[src/rtl/ofs_csr_scratch_rsp.sv]
// CSR block with DFH/GUID read-only words, SCRATCHPAD and TESTPAD registers, and a one-deep
// read response buffer. Optional macro CSR_RSP_ERR_EN adds ERR_CNT at 0x20 and rsp_err reporting.
module ofs_csr_scratch_rsp #(
  parameter logic [63:0] DFH_VALUE     = 64'h3000_0000_1000_0010,
  parameter logic [63:0] GUID_L_VALUE  = 64'h0,
  parameter logic [63:0] GUID_H_VALUE  = 64'h0,
  parameter logic [63:0] TESTPAD_RESET = 64'h0
) (
  input  logic        clk,
  input  logic        rst_n,
  input  logic        wr_valid,
  output logic        wr_ready,
  input  logic [15:0] wr_addr,
  input  logic [63:0] wr_data,
  input  logic [7:0]  wr_be,
  input  logic        rd_valid,
  output logic        rd_ready,
  input  logic [15:0] rd_addr,
  input  logic [9:0]  rd_tag,
  output logic        rsp_valid,
  input  logic        rsp_ready,
  output logic [63:0] rsp_data,
  output logic [9:0]  rsp_tag,
  output logic        rsp_err,
  output logic        dbg_rsp_state_o
);

  localparam logic [15:0] ADDR_DFH     = 16'h0000;
  localparam logic [15:0] ADDR_GUID_L  = 16'h0008;
  localparam logic [15:0] ADDR_GUID_H  = 16'h0010;
  localparam logic [15:0] ADDR_SCRATCH = 16'h0018;
  localparam logic [15:0] ADDR_ERR_CNT = 16'h0020;
  localparam logic [15:0] ADDR_TESTPAD = 16'h0038;

  localparam logic [0:0] ST_EMPTY = 1'b0;
  localparam logic [0:0] ST_FULL  = 1'b1;

  // Handshakes: a transfer happens on a cycle where valid && ready are both 1 at the clk edge.
  // Writes are always ready; reads are ready whenever the response slot is free or draining.

  logic [0:0]  state_q, state_d;
  logic [63:0] scratch_q, scratch_d;
  logic [63:0] testpad_q, testpad_d;
  logic [63:0] rsp_data_q, rsp_data_d;
  logic [9:0]  rsp_tag_q, rsp_tag_d;

  logic        wr_aligned;
  logic        rd_aligned;
  logic        rd_accept;
  logic        rd_mapped;
  logic [63:0] rd_value;

  function automatic logic [63:0] merge_bytes(input logic [63:0] old_val,
                                              input logic [63:0] new_val,
                                              input logic [7:0]  be);
    logic [63:0] res;
    res = old_val;
    for (int i = 0; i < 8; i++) begin
      if (be[i]) res[i*8 +: 8] = new_val[i*8 +: 8];
    end
    return res;
  endfunction

  assign wr_ready   = 1'b1;
  assign wr_aligned = (wr_addr[2:0] == 3'b000);
  assign rd_aligned = (rd_addr[2:0] == 3'b000);

  assign rsp_valid       = (state_q == ST_FULL);
  assign rd_ready        = !rsp_valid || rsp_ready;
  assign rd_accept       = rd_valid && rd_ready;
  assign rsp_data        = rsp_data_q;
  assign rsp_tag         = rsp_tag_q;
  assign dbg_rsp_state_o = state_q;

`ifdef CSR_RSP_ERR_EN
  logic [15:0] err_cnt_q, err_cnt_d;
  logic        rsp_err_q, rsp_err_d;
  logic        wr_mapped;
`endif

  // Read decode uses the current register contents, so a same-cycle write is not visible.
  always_comb begin
    rd_value  = 64'h0;
    rd_mapped = 1'b0;
    if (rd_aligned) begin
      rd_mapped = 1'b1;
      case (rd_addr)
        ADDR_DFH:     rd_value = DFH_VALUE;
        ADDR_GUID_L:  rd_value = GUID_L_VALUE;
        ADDR_GUID_H:  rd_value = GUID_H_VALUE;
        ADDR_SCRATCH: rd_value = scratch_q;
        ADDR_TESTPAD: rd_value = testpad_q;
`ifdef CSR_RSP_ERR_EN
        ADDR_ERR_CNT: rd_value = {48'h0, err_cnt_q};
`endif
        default:      rd_mapped = 1'b0;
      endcase
    end
  end

  always_comb begin
    scratch_d = scratch_q;
    testpad_d = testpad_q;
    if (wr_valid && wr_aligned) begin
      if (wr_addr == ADDR_SCRATCH) scratch_d = merge_bytes(scratch_q, wr_data, wr_be);
      if (wr_addr == ADDR_TESTPAD) testpad_d = merge_bytes(testpad_q, wr_data, wr_be);
    end
  end

  always_comb begin
    state_d    = state_q;
    rsp_data_d = rsp_data_q;
    rsp_tag_d  = rsp_tag_q;
    case (state_q)
      ST_EMPTY: if (rd_accept) state_d = ST_FULL;
      ST_FULL:  if (rsp_ready && !rd_accept) state_d = ST_EMPTY;
      default:  state_d = ST_EMPTY;
    endcase
    if (rd_accept) begin
      rsp_data_d = rd_mapped ? rd_value : 64'h0;
      rsp_tag_d  = rd_tag;
    end
  end

  always_ff @(posedge clk) begin
    if (!rst_n) begin
      state_q    <= ST_EMPTY;
      scratch_q  <= 64'h0;
      testpad_q  <= TESTPAD_RESET;
      rsp_data_q <= 64'h0;
      rsp_tag_q  <= 10'h0;
    end else begin
      state_q    <= state_d;
      scratch_q  <= scratch_d;
      testpad_q  <= testpad_d;
      rsp_data_q <= rsp_data_d;
      rsp_tag_q  <= rsp_tag_d;
    end
  end

`ifdef CSR_RSP_ERR_EN
  logic        err_clr;
  logic [15:0] err_base;
  logic [16:0] err_sum;

  always_comb begin
    wr_mapped = 1'b0;
    if (wr_aligned) begin
      case (wr_addr)
        ADDR_DFH, ADDR_GUID_L, ADDR_GUID_H,
        ADDR_SCRATCH, ADDR_ERR_CNT, ADDR_TESTPAD: wr_mapped = 1'b1;
        default:                                  wr_mapped = 1'b0;
      endcase
    end
  end

  // A clear and an error in the same cycle: the clear applies first, then the errors count.
  assign err_clr  = wr_valid && wr_aligned && (wr_addr == ADDR_ERR_CNT);
  assign err_base = err_clr ? 16'h0 : err_cnt_q;
  assign err_sum  = {1'b0, err_base}
                  + {16'h0, (rd_accept && !rd_mapped)}
                  + {16'h0, (wr_valid && !wr_mapped)};
  assign err_cnt_d = err_sum[16] ? 16'hFFFF : err_sum[15:0];
  assign rsp_err_d = rd_accept ? !rd_mapped : rsp_err_q;
  assign rsp_err   = rsp_err_q;

  always_ff @(posedge clk) begin
    if (!rst_n) begin
      err_cnt_q <= 16'h0;
      rsp_err_q <= 1'b0;
    end else begin
      err_cnt_q <= err_cnt_d;
      rsp_err_q <= rsp_err_d;
    end
  end
`else
  assign rsp_err = 1'b0;
`endif

endmodule

[config.mk]
export PLATFORM = ihp-sg13g2
export DESIGN_NAME = ofs_csr_scratch_rsp
export DESIGN_NICKNAME = d
export VERILOG_FILES = /design/src/rtl/ofs_csr_scratch_rsp.sv
export SDC_FILE = /design/constraint.sdc
export NUM_CORES = 1
export LEC_CHECK = 0
export BUFFER_PORTS_ARGS = -buffer_cell sg13g2_buf_4
export CORE_UTILIZATION = 45
export CTS_CLUSTER_SIZE = 4
export DETAILED_ROUTE_END_ITERATION = 7
export GPL_TIMING_DRIVEN = 1
export HOLD_SLACK_MARGIN = 0.03
export PLACE_DENSITY = 0.76
export REMOVE_ABC_BUFFERS = 1
export SYNTH_ARGS = -nofsm -noshare
export SYNTH_HDL_FRONTEND = slang
export SYNTH_SLANG_ARGS = --single-unit
[constraint.sdc]
create_clock -name clk -period 2.38 [get_ports clk]
set_input_delay 0.357 -clock clk [delete_from_list [all_inputs] [get_ports clk]]
set_output_delay 0.357 -clock clk [all_outputs]
set_load 0.02 [all_outputs]
==> results of run 1 <==
[synthesized netlist by cell type]
library cell	n
tiehi	1
buf_4	6
nor2b_1	61
buf_2	16
dfrbpq_1	203
or3_1	1
nand2b_1	1
nand2_1	81
or2_1	1
nor4_1	3
nand3_1	12
buf_8	2
and2_1	195
nor4_2	1
o21ai_1	64
and4_1	4
a21oi_1	77
nand4_1	8
nor2_1	2
mux2_1	132
or4_1	2
nor3_1	9
buf_1	56
inv_1	3
nor2_2	1
tielo	1
[cell families after synthesis]
| logic type | Yosys count | share of synthesized area (%) |
|---|---|---|
| simple gates | 382 | 19.1 |
| flops | 203 | 56.1 |
| compound gates | 141 | 7.22 |
| mux | 132 | 13.5 |
| buf+inv | 83 | 3.96 |
| other cells | 2 | 0.0819 |
[area by class of cell]
cell class	count	share of cell area [%]
tie cells	205	6.01
repair buffers	287	14.2
multi-input cells	655	28.5
flip-flops and latches	203	40.1
inverters	3	0.0659
clock inverters	1	0.0220
clock buffers	65	11.1
[power groups by stage]
stage / sequential (mW) / clock [mW] / combinational, mW
after floorplan: 4.69 / 0 / 0.0910
after detailed placement: 4.68 / 0 / 0.322
final: 4.65 / 4.99 / 0.327
after CTS: 4.65 / 5.03 / 0.324
after global routing: 4.65 / 5.18 / 0.364
after global placement: 4.68 / 0 / 0.318
[flip-flops by register name, indices dropped and copies added, names as in the netlist]
register	cells
rsp_data	64
rsp_tag	10
scratch_q	64
dbg_rsp_state_o	1
testpad_q	64
[worst min-delay path by stage]
| stage | start | endpoint | slack [ns] | cells past startpoint |
|---|---|---|---|---|
| after floorplan | testpad_q[0] | rsp_data[0] | 0.31 | 2 |
| after global placement | rsp_data[63] | rsp_data[63] | 0.27 | 2 |
| after detailed placement | rsp_data[58] | rsp_data[58] | 0.28 | 2 |
| after CTS | rd_tag[1] | rsp_tag[1] | 0.19 | 3 |
| after global routing | rd_tag[1] | rsp_tag[1] | 0.19 | 3 |
| final | rd_tag[1] | rsp_tag[1] | 0.21 | 3 |
[layer usage]
layer / vias to the layer above / part of all wire (%) / GRT usage [%]
Metal1: 4064 / - / -
Metal2: 3166 / 54 / 21.2
Metal3: 39 / 45 / 14.2
Metal4: 0 / 0.62 / 0
Metal5: - / 0 / 0
[worst register-to-register path: stages, from the launching register on]
cell,delay [ns]
dfrbpq_1,0.20
nand2b_1,0.15
a21oi_1,0.34
buf_1,0.29
buf_1,0.23
nand2_1,0.10
o21ai_1,0.05
[per-stage QoR]
step | utilization [%] | worst slack (ns) | cells | power (mW) | area, um^2
floorplan | - | -0.561 | 1066 | 4.78 | 18500
global placement | 56.6 | 0.145 | 1353 | 5.00 | 22000
detailed placement | 56.6 | 0.258 | 1353 | 5.00 | 22000
CTS | 63.7 | 0.604 | 1419 | 10.0 | 24800
global route | 63.7 | 0.494 | 1419 | 10.2 | 24800
finish | 63.7 | 0.628 | 1419 | 9.96 | 24800
==> impl_metrics.json, run 1 <==
{
  "outcome": "finished clean",
  "power_density_nw_per_um2": 402,
  "mappedNetlistArea_um2": 17700,
  "clock_sinks": 203,
  "htreeDepth": 3,
  "critPathCaptureType": "flop",
  "grt_start_max_net_pins": 9,
  "all_layer_global_routing_usage_pct": 8.67,
  "synthesis.area_per_instance_um2": 18.8,
  "hp-class": "primary input to flop",
  "multi_input_comb_area_um2": 7060,
  "seq_power_share_pct": 46.7,
  "share_of_post_route_cells_with_drive_strength_above_1_pct": 18.7,
  "crit_path_cell_trace": "buf_4 -> nor4_1 -> nand4_1 -> nor3_1 -> buf_1 -> mux2_1",
  "drcViolationCount": 0,
  "number_of_maximum_capacitance_constraint_violations": 0,
  "layout_commonest_cell": "tiehi",
  "synth_cells": 943,
  "critPathSlowestCell": "nand4_1",
  "rsz0062_at_grt": "false",
  "share_of_total_power_in_the_clock_network_pct": 50.1,
  "gp_congestion": 0.540,
  "worstPathRequired_ns": 2.58,
  "layout.cells.most_common_list": "tiehi, dfrbpq_1, and2_1, buf_4, mux2_1",
  "initialDrtViolationCount": 311,
  "hold_violations": 0,
  "synth_top_cell_by_area": "dfrbpq_1",
  "tns_ns": 0,
  "io_pins": 198,
  "io_buffer_count": 195,
  "slew_viol_final": 0,
  "final.fill_count": 1849,
  "cp_max_fo": 8,
  "tritoncts": "done",
  "cts_inserted_buffers": 60,
  "worst-endpoint-arrival_ns": 1.95,
  "combPwrFrac_pct": 3.3,
  "post-cts-setup-buffer-count": 0,
  "clk_latency_ns": 0.32,
  "peak_vdd_ir_v": 0.00557,
  "fin_crit_ns": 1.75,
  "critical_path_depth": 6,
  "crit_path_start": "wr_addr[7]",
  "start_util_pct": 45.6,
  "total_leakage_power_nw": 1090,
  "final_setup_violating_endpoints": 0,
  "criticalPathCategory": "primary input to flop",
  "placeable_core_region_um2": 38900,
  "worst_slew_margin_rel_pct": 76.3,
  "hpwlAfterDp_um": 27700,
  "globalRouteOverflowTotal": 0,
  "clock_skews_ns": 0.00708,
  "grt_pass1_vias": 7973,
  "route.metal3.wl_um": 16100,
  "post_cts_resize_count": 0,
  "rr_startpoint": "dbg_rsp_state_o",
  "startpoint_type": "primary input",
  "synth_seq_area_share_pct": 56.1,
  "rrSetupSlack_ns": 0.89,
  "syn_to_final_growth_pct": 39.8,
  "grt_pass1_wl_um": 55100,
  "route.detailed.wl_per_inst_um": 25.1,
  "seqCellArea_um2": 9940,
  "switching_share_pct": 15.2,
  "synth-seq-cells": 203,
  "drt_first_pass_iters": 4,
  "final_cycle_share_pct": 73.6,
  "detail_route.wirelength.metal2_um": 19300,
  "cts_hold_buffers": 0,
  "antennaDiodeCount": 0,
  "whs_ns": 0.210,
  "synth.lib_cells_used.distinct": 26,
  "die_width_um": 233,
  "num_rows": 52,
  "viasPerCell": 5.12,
  "worst_setup_path_endpoint": "testpad_q[30]",
  "wl_um": 35700,
  "metal4_wirelength_um": 222,
  "critPathTopFamily": "simple AND/OR/NAND/NOR gates",
  "r2r-end": "rsp_data[18]",
  "critPathBufInv": 2,
  "yosys.area.top_type_share_pct": 56.1,
  "internal-power_mw": 8.45,
  "power_switching_mw": 1.51,
  "tapcell.inserted": 0,
  "yosys_warning_count": 1,
  "worst-r2r-cell-count": 6,
  "die_y_um": 233,
  "dieArea_um2": 54500,
  "cts_max_path_buffers": 3,
  "number_of_max_fanout_violations_in_the_final_report": 0,
  "finalNetCount": 1534,
  "vias": 7269,
  "critical_path.max_stage_delay_ns": 0.58,
  "tightestPinTransition_ns": 0.594,
  "antenna_found_initial": 0,
  "cts_root_buffer": "buf_8",
  "max_freq_ghz": 0.571,
  "ranking_of_synthesized_cells_by_area": "dfrbpq_1, mux2_1, and2_1",
  "final_antenna_net_count": 0,
  "clk_transition_reported_paths_ns": 0.02
}
(Power assumes the default switching activity.)
==> run 2: changes to the inputs <==
ABC_AREA = 1   (was not set)
PLACE_DENSITY = 0.75   (was 0.76)
clock period = 1.7 ns   (was 2.38 ns; I/O delays follow)
==> run 2 against run 1 <==
Effect of this change:
- area after synthesis increased by 13%
- clock power grew 41%
- highest routed layer unchanged
- critical endpoint is now rsp_data[36]
- non-clock buffer count up 59
- critical path depth grew 1
- synthesized cell count up 45%
- hold slack lost 0.099 ns
- cell count increased by 32%
- register-to-register slack worse by 0.53 ns
- clock-buffer cell count unchanged
==> impl_metrics.json, run 2 <==
{
  "outcome": "finished clean",
  "vias": 9516,
  "wl_um": 42500,
  "combPwrFrac_pct": 5.4,
  "yosys.area.top_type_share_pct": 49.5,
  "share_of_total_power_in_the_clock_network_pct": 48.7,
  "synth_top_cells_by_count": "nor2_1, nand2_1, dfrbpq_1",
  "switching_share_pct": 16.4,
  "layout.cells.most_common_list": "nor2_1, nand2_1, tiehi",
  "criticalPathCategory": "flop to flop",
  "tightestPinTransition_ns": 0.337,
  "io_buffer_count": 195,
  "clock_skews_ns": 0.0126,
  "yosys_warning_count": 1,
  "synth_top_cell_by_area": "dfrbpq_1",
  "synth_cells": 1368,
  "grt_pass1_vias": 9860,
  "num_rows": 55,
  "fin_crit_ns": 1.34,
  "holdCritStartpoint": "wr_data[27]",
  "hp-class": "primary input to flop",
  "clock_sinks": 203,
  "die_y_um": 246,
  "internal-power_mw": 12.1,
  "globalRouteOverflowTotal": 0,
  "ranking_of_synthesized_cells_by_area": "dfrbpq_1, nor2_1, nand2_1",
  "final_cycle_share_pct": 78.9,
  "clk_latency_ns": 0.33,
  "gp_congestion": 0.516,
  "finalNetCount": 1993,
  "layout_commonest_cell": "nor2_1",
  "die_width_um": 246,
  "start_util_pct": 45.9,
  "final_antenna_net_count": 0,
  "initialDrtViolationCount": 455,
  "cts_inserted_buffers": 60,
  "synth.lib_cells_used.distinct": 21,
  "antennaDiodeCount": 0,
  "tritoncts": "done",
  "number_of_max_fanout_violations_in_the_final_report": 0,
  "cts_max_path_buffers": 3,
  "synth_seq_area_share_pct": 49.5,
  "hpwlAfterDp_um": 32800,
  "startpoint_type": "flop",
  "critical_path.max_stage_delay_ns": 0.23,
  "power_switching_mw": 2.37,
  "synthMostInstantiatedCell": "nor2_1",
  "hold_violations": 0,
  "io_pins": 198,
  "grt_start_max_net_pins": 9,
  "crit_path_cell_trace": "nand2b_1 -> nand2_1 -> buf_1 -> buf_1 -> buf_1 -> a21oi_1 -> nor2b_1",
  "tapcell.inserted": 0,
  "worst-endpoint-arrival_ns": 1.54,
  "path_common_cell": "buf_1",
  "crit_path_start": "dbg_rsp_state_o",
  "post-cts-setup-buffer-count": 0,
  "dominantRegCellSynth": "dfrbpq_1",
  "cp_max_fo": 8,
  "layoutNonFillerInstCount": 1878,
  "final_setup_violating_endpoints": 0,
  "postPlaceCellArea_um2": 24500,
  "worstPathRequired_ns": 1.90,
  "rsz0062_at_grt": "false",
  "antenna_found_initial": 0,
  "synth-seq-cells": 203,
  "cts_hold_buffers": 0,
  "mappedNetlistArea_um2": 20100,
  "peak_vdd_ir_v": 0.00826,
  "rr_startpoint": "dbg_rsp_state_o",
  "worst_slew_margin_rel_pct": 86.6,
  "critPathSlowestCell": "buf_1",
  "max_freq_ghz": 0.745,
  "clk_transition_reported_paths_ns": 0.02,
  "share_of_post_route_cells_with_drive_strength_above_1_pct": 21.3,
  "syn_to_final_growth_pct": 35.4,
  "cts_root_buffer": "buf_8",
  "dp_cells": 1812,
  "drt_first_pass_iters": 4,
  "critPathTopFamily": "buffers and inverters",
  "postLayoutCellArea_um2": 27200,
  "route.detailed.wl_per_inst_um": 22.6,
  "total_leakage_power_nw": 1230,
  "slew_viol_final": 0,
  "power_density_nw_per_um2": 531,
  "all_layer_global_routing_usage_pct": 9.27,
  "seq_power_share_pct": 45.9,
  "dieArea_um2": 60700,
  "synthesis.area_per_instance_um2": 14.7,
  "drcViolationCount": 0,
  "placeable_core_region_um2": 43800,
  "number_of_maximum_capacitance_constraint_violations": 0,
  "htreeDepth": 3,
  "post_cts_resize_count": 0,
  "grt_pass1_wl_um": 66400,
  "viasPerCell": 5.07,
  "critPathBufInv": 3,
  "critPathCaptureType": "flop"
}
run 2: final cells by class:
class                   count  area [um^2]
flip-flops and latches    203         9940
inverters                  81          441
fillers                  2307        16600
clock buffers              65         2750
repair buffers            346         4140
clock inverters             1         5.44
multi-input cells         977         8450
tie cells                 205         1490
run 2: worst reg2reg max path, stage by stage (launching register included):
cell and delay [ns]:
dfrbpq_1 0.19, nand2b_1 0.11, nand2_1 0.06, buf_1 0.17, buf_1 0.23, buf_1 0.22, a21oi_1 0.13, nor2b_1 0.10
run 2: kinds of logic (layout without fill, tap and decap cells):
family / Yosys count / count (layout) / share of synthesized area [%]
AND/OR/NAND/NOR: 891 / 891 / 38.1
flip-flops: 203 / 203 / 49.5
buffers and inverters: 186 / 493 / 8.45
AO/OA/AOI/OAI: 86 / 86 / 3.88
other: 2 / 205 / 0.0722
run 2: final timing paths:
check | to | slack (ns) | cells past startpoint
hold / removal | scratch_q[27] | 0.11 | 3
setup reg to reg | rsp_data[36] | 0.36 | 7
hold reg to reg | rsp_tag[3] | 0.29 | 2
setup / recovery | rsp_data[36] | 0.36 | 7
run 2: stage by stage:
step	hold slack (ns)	TNS [ns]	util, %	setup slack (ns)	power, mW
final	0.111	0	62.1	0.358	14.5
after global routing	0.0739	0	62.1	0.182	14.8
after global placement	0.279	0	55.8	0.173	7.45
after floorplan	0.322	-96.03	-	-1.48	6.99
after detailed placement	0.281	0	55.9	0.112	7.46
after CTS	0.0877	0	62.1	0.316	14.5
run 2: per-layer routing:
metal | vias to the layer above | wire length (um) | part of all wire, % | track usage (%)
Metal4 | 0 | 1080 | 2.5 | 0
Metal2 | 4138 | 23500 | 55 | 23.9
Metal3 | 174 | 17900 | 42 | 14.2
Metal1 | 5204 | - | - | -
Metal5 | - | 0 | 0 | 0
run 2: power groups by stage:
| stage | Combinational (mW) | Clock (mW) | Sequential (mW) |
|---|---|---|---|
| floorplan | 0.252 | 0 | 6.73 |
| global placement | 0.768 | 0 | 6.69 |
| detailed placement | 0.776 | 0 | 6.69 |
| CTS | 0.783 | 7.08 | 6.64 |
| global route | 0.860 | 7.31 | 6.65 |
| finish | 0.781 | 7.04 | 6.64 |
==> run 3: changes to the inputs <==
PLACE_DENSITY = 0.78   (was 0.75)
clock period = 1.2 ns   (was 1.7 ns; I/O delays follow)
==> run 3 against run 2 <==
Effect of this change:
- first-iteration DRC count down 9.0%
- sequential power up 42%
- combinational power up 56%
- via count up 4.0%
- cell count up 4.5%
- sequential share of layout area down 2.1 points
- clock skew down 0.0037 ns
- die area unchanged
- final area up 6.2%
- highest routed layer unchanged
==> impl_metrics.json, run 3 (synthesis results as in run 2) <==
{
  "worst_hold_path_cells": 3,
  "tapcell.inserted": 0,
  "cts_root_buffer": "buf_8",
  "globalRoutemetal4Util_pct": 0.251,
  "holdCritStartpoint": "wr_data[39]",
  "worstPathRequired_ns": 1.40,
  "initialDrtViolationCount": 414,
  "r2r-end": "rsp_data[4]",
  "grt.busiest_layer": "Metal2",
  "power_density_nw_per_um2": 714,
  "final_cycle_share_pct": 91.2,
  "antenna_found_initial": 0,
  "route.detailed.wl_per_inst_um": 22.6,
  "clk_latency_ns": 0.33,
  "worst-r2r-cell-count": 7,
  "outcome": "finished clean",
  "total_leakage_power_nw": 1170,
  "worst_slew_margin_rel_pct": 88.3,
  "hold_end": "testpad_q[39]",
  "drt_first_pass_iters": 5,
  "worst-endpoint-arrival_ns": 1.30,
  "power.total_mw": 20.6,
  "critPathTopFamily": "simple AND/OR/NAND/NOR gates",
  "clock_skews_ns": 0.00889,
  "cts_inserted_buffers": 60,
  "combPwrFrac_pct": 5.9,
  "number_of_maximum_capacitance_constraint_violations": 0,
  "rr_startpoint": "dbg_rsp_state_o",
  "gp_congestion": 0.538,
  "globalRouteOverflowTotal": 0,
  "final_setup_violating_endpoints": 0,
  "critPathSlowestCell": "dfrbpq_1",
  "path_common_cell": "buf_4",
  "seq_power_share_pct": 45.6,
  "vias": 9898,
  "io_buffer_count": 195,
  "critical_path.max_stage_delay_ns": 0.18,
  "power_switching_mw": 3.41,
  "die_width_um": 246,
  "placeable_core_region_um2": 43800,
  "grt_util_metal3_pct": 14.2,
  "crit_path_cell_trace": "nand2b_1 -> nand2_2 -> buf_8 -> buf_4 -> buf_4 -> a21oi_1 -> nor2b_1",
  "grt_pass1_vias": 10100,
  "rsz0062_at_grt": "false",
  "critPathCaptureType": "flop",
  "share_of_post_route_cells_with_drive_strength_above_1_pct": 23.8,
  "io_pins": 198,
  "hpwlAfterDp_um": 33700,
  "syn_to_final_growth_pct": 43.8,
  "layout.cells.most_common_list": "nor2_1, buf_4, nand2_1",
  "final_antenna_net_count": 0,
  "fin_crit_ns": 1.09,
  "start_util_pct": 45.9,
  "tightestPinTransition_ns": 0.293,
  "drcViolationCount": 0,
  "all_layer_global_routing_usage_pct": 9.55,
  "share_of_total_power_in_the_clock_network_pct": 48.5,
  "max_freq_ghz": 0.914,
  "finalNetCount": 2078,
  "tritoncts": "done",
  "startpoint_type": "flop",
  "criticalPathCategory": "flop to flop",
  "gr-usage-metal2_pct": 24.9,
  "clk_transition_reported_paths_ns": 0.02,
  "slew_viol_final": 0,
  "dp_cells": 1854,
  "die_y_um": 246,
  "cts_max_path_buffers": 3,
  "wl_um": 44300,
  "hp-class": "primary input to flop",
  "clock_sinks": 203,
  "final.fill_count": 2196,
  "num_rows": 55,
  "hold_violations": 0,
  "number_of_max_fanout_violations_in_the_final_report": 0,
  "grt_pass1_wl_um": 68600,
  "rrSetupSlack_ns": 0.11,
  "antennaDiodeCount": 0,
  "internal-power_mw": 17.2,
  "post-cts-setup-buffer-count": 0,
  "dieArea_um2": 60700,
  "viasPerCell": 5.04,
  "switching_share_pct": 16.5,
  "critPathBufInv": 3,
  "grt_start_max_net_pins": 9,
  "layout_commonest_cell": "nor2_1",
  "cp_max_fo": 8,
  "layoutNonFillerInstCount": 1963,
  "htreeDepth": 3,
  "peak_vdd_ir_v": 0.0101
}
## run 3: changes by cell type in the layout (fill, tap and decap cells not counted)
| cell | delta |
|---|---|
| dlygate4sd3_1 | +43 |
| buf_4 | +36 |
| buf_8 | +27 |
| nand2_2 | +1 |
| buf_1 | -24 |
| buf_2 | +4 |
| buf_16 | -1 |
| nand2_1 | -1 |
## run 3: final cells by class
| type | instances | area, um^2 | share of cell area [%] |
|---|---|---|---|
| sequential | 203 | 9940 | 34.4 |
| inverter | 81 | 441 | 1.53 |
| clock inverter | 1 | 5.44 | 0.0188 |
| clock buffer | 65 | 2750 | 9.52 |
| timing repair buffer | 431 | 5820 | 20.1 |
| multi-input combinational | 977 | 8450 | 29.2 |
| tie | 205 | 1490 | 5.15 |
## run 3: timing repair
item                       in CTS  in global routing
hold buffers                   35                  8
setup endpoints to repair       0                 20
hold endpoints to repair       44                 10
resized for setup               0                  1
## run 3: power by group through the flow
| stage | Combinational (mW) | Clock [mW] | Sequential, mW |
|---|---|---|---|
| 2_1_floorplan | 0.357 | 0 | 9.54 |
| 3_3_place_gp | 1.11 | 0 | 9.47 |
| 3_5_place_dp | 1.12 | 0 | 9.48 |
| 4_1_cts | 1.20 | 10.1 | 9.41 |
| 5_1_grt | 1.34 | 10.4 | 9.42 |
| 6_report | 1.22 | 10.0 | 9.41 |
## run 3: through the flow
step | instance area [um^2] | setup TNS [ns] | util (%) | hold slack [ns] | setup slack (ns)
after floorplan | 20300 | -142.54 | - | 0.262 | -1.98
after global placement | 25400 | -2.57 | 58.0 | 0.277 | -0.0671
after detailed placement | 25400 | -6.01 | 58.1 | 0.281 | -0.192
after CTS | 28800 | 0 | 65.7 | 0.0301 | 0.0163
after global routing | 28900 | 0 | 66.0 | 0.0315 | 0.000140
final | 28900 | 0 | 66.0 | 0.0507 | 0.106
## run 3: routing by layer
layer | part of all wire (%) | vias to the layer above | routed length [um]
Metal5 | 0 | - | 0
Metal1 | - | 5388 | -
Metal3 | 41 | 196 | 18100
Metal4 | 2.8 | 0 | 1240
Metal2 | 56 | 4314 | 24900
## run 3: worst max-delay path by stage
stage | endpoint | slack (ns) | from | cells after the start
6_report | rsp_data[4] | 0.11 | dbg_rsp_state_o | 7
5_1_grt | rsp_data[4] | 0.0001 | dbg_rsp_state_o | 7
4_1_cts | rsp_data[4] | 0.02 | dbg_rsp_state_o | 7
3_5_place_dp | rsp_data[6] | -0.19 | rd_addr[12] | 13
3_3_place_gp | scratch_q[17] | -0.07 | wr_addr[2] | 10
2_1_floorplan | rsp_data[0] | -1.98 | dbg_rsp_state_o | 6
## run 3: worst register-to-register path: stages, from the launching register on
cell and delay (ns):
dfrbpq_1 0.18, nand2b_1 0.08, nand2_2 0.11, buf_8 0.12, buf_4 0.10, buf_4 0.10
a21oi_1 0.14, nor2b_1 0.13
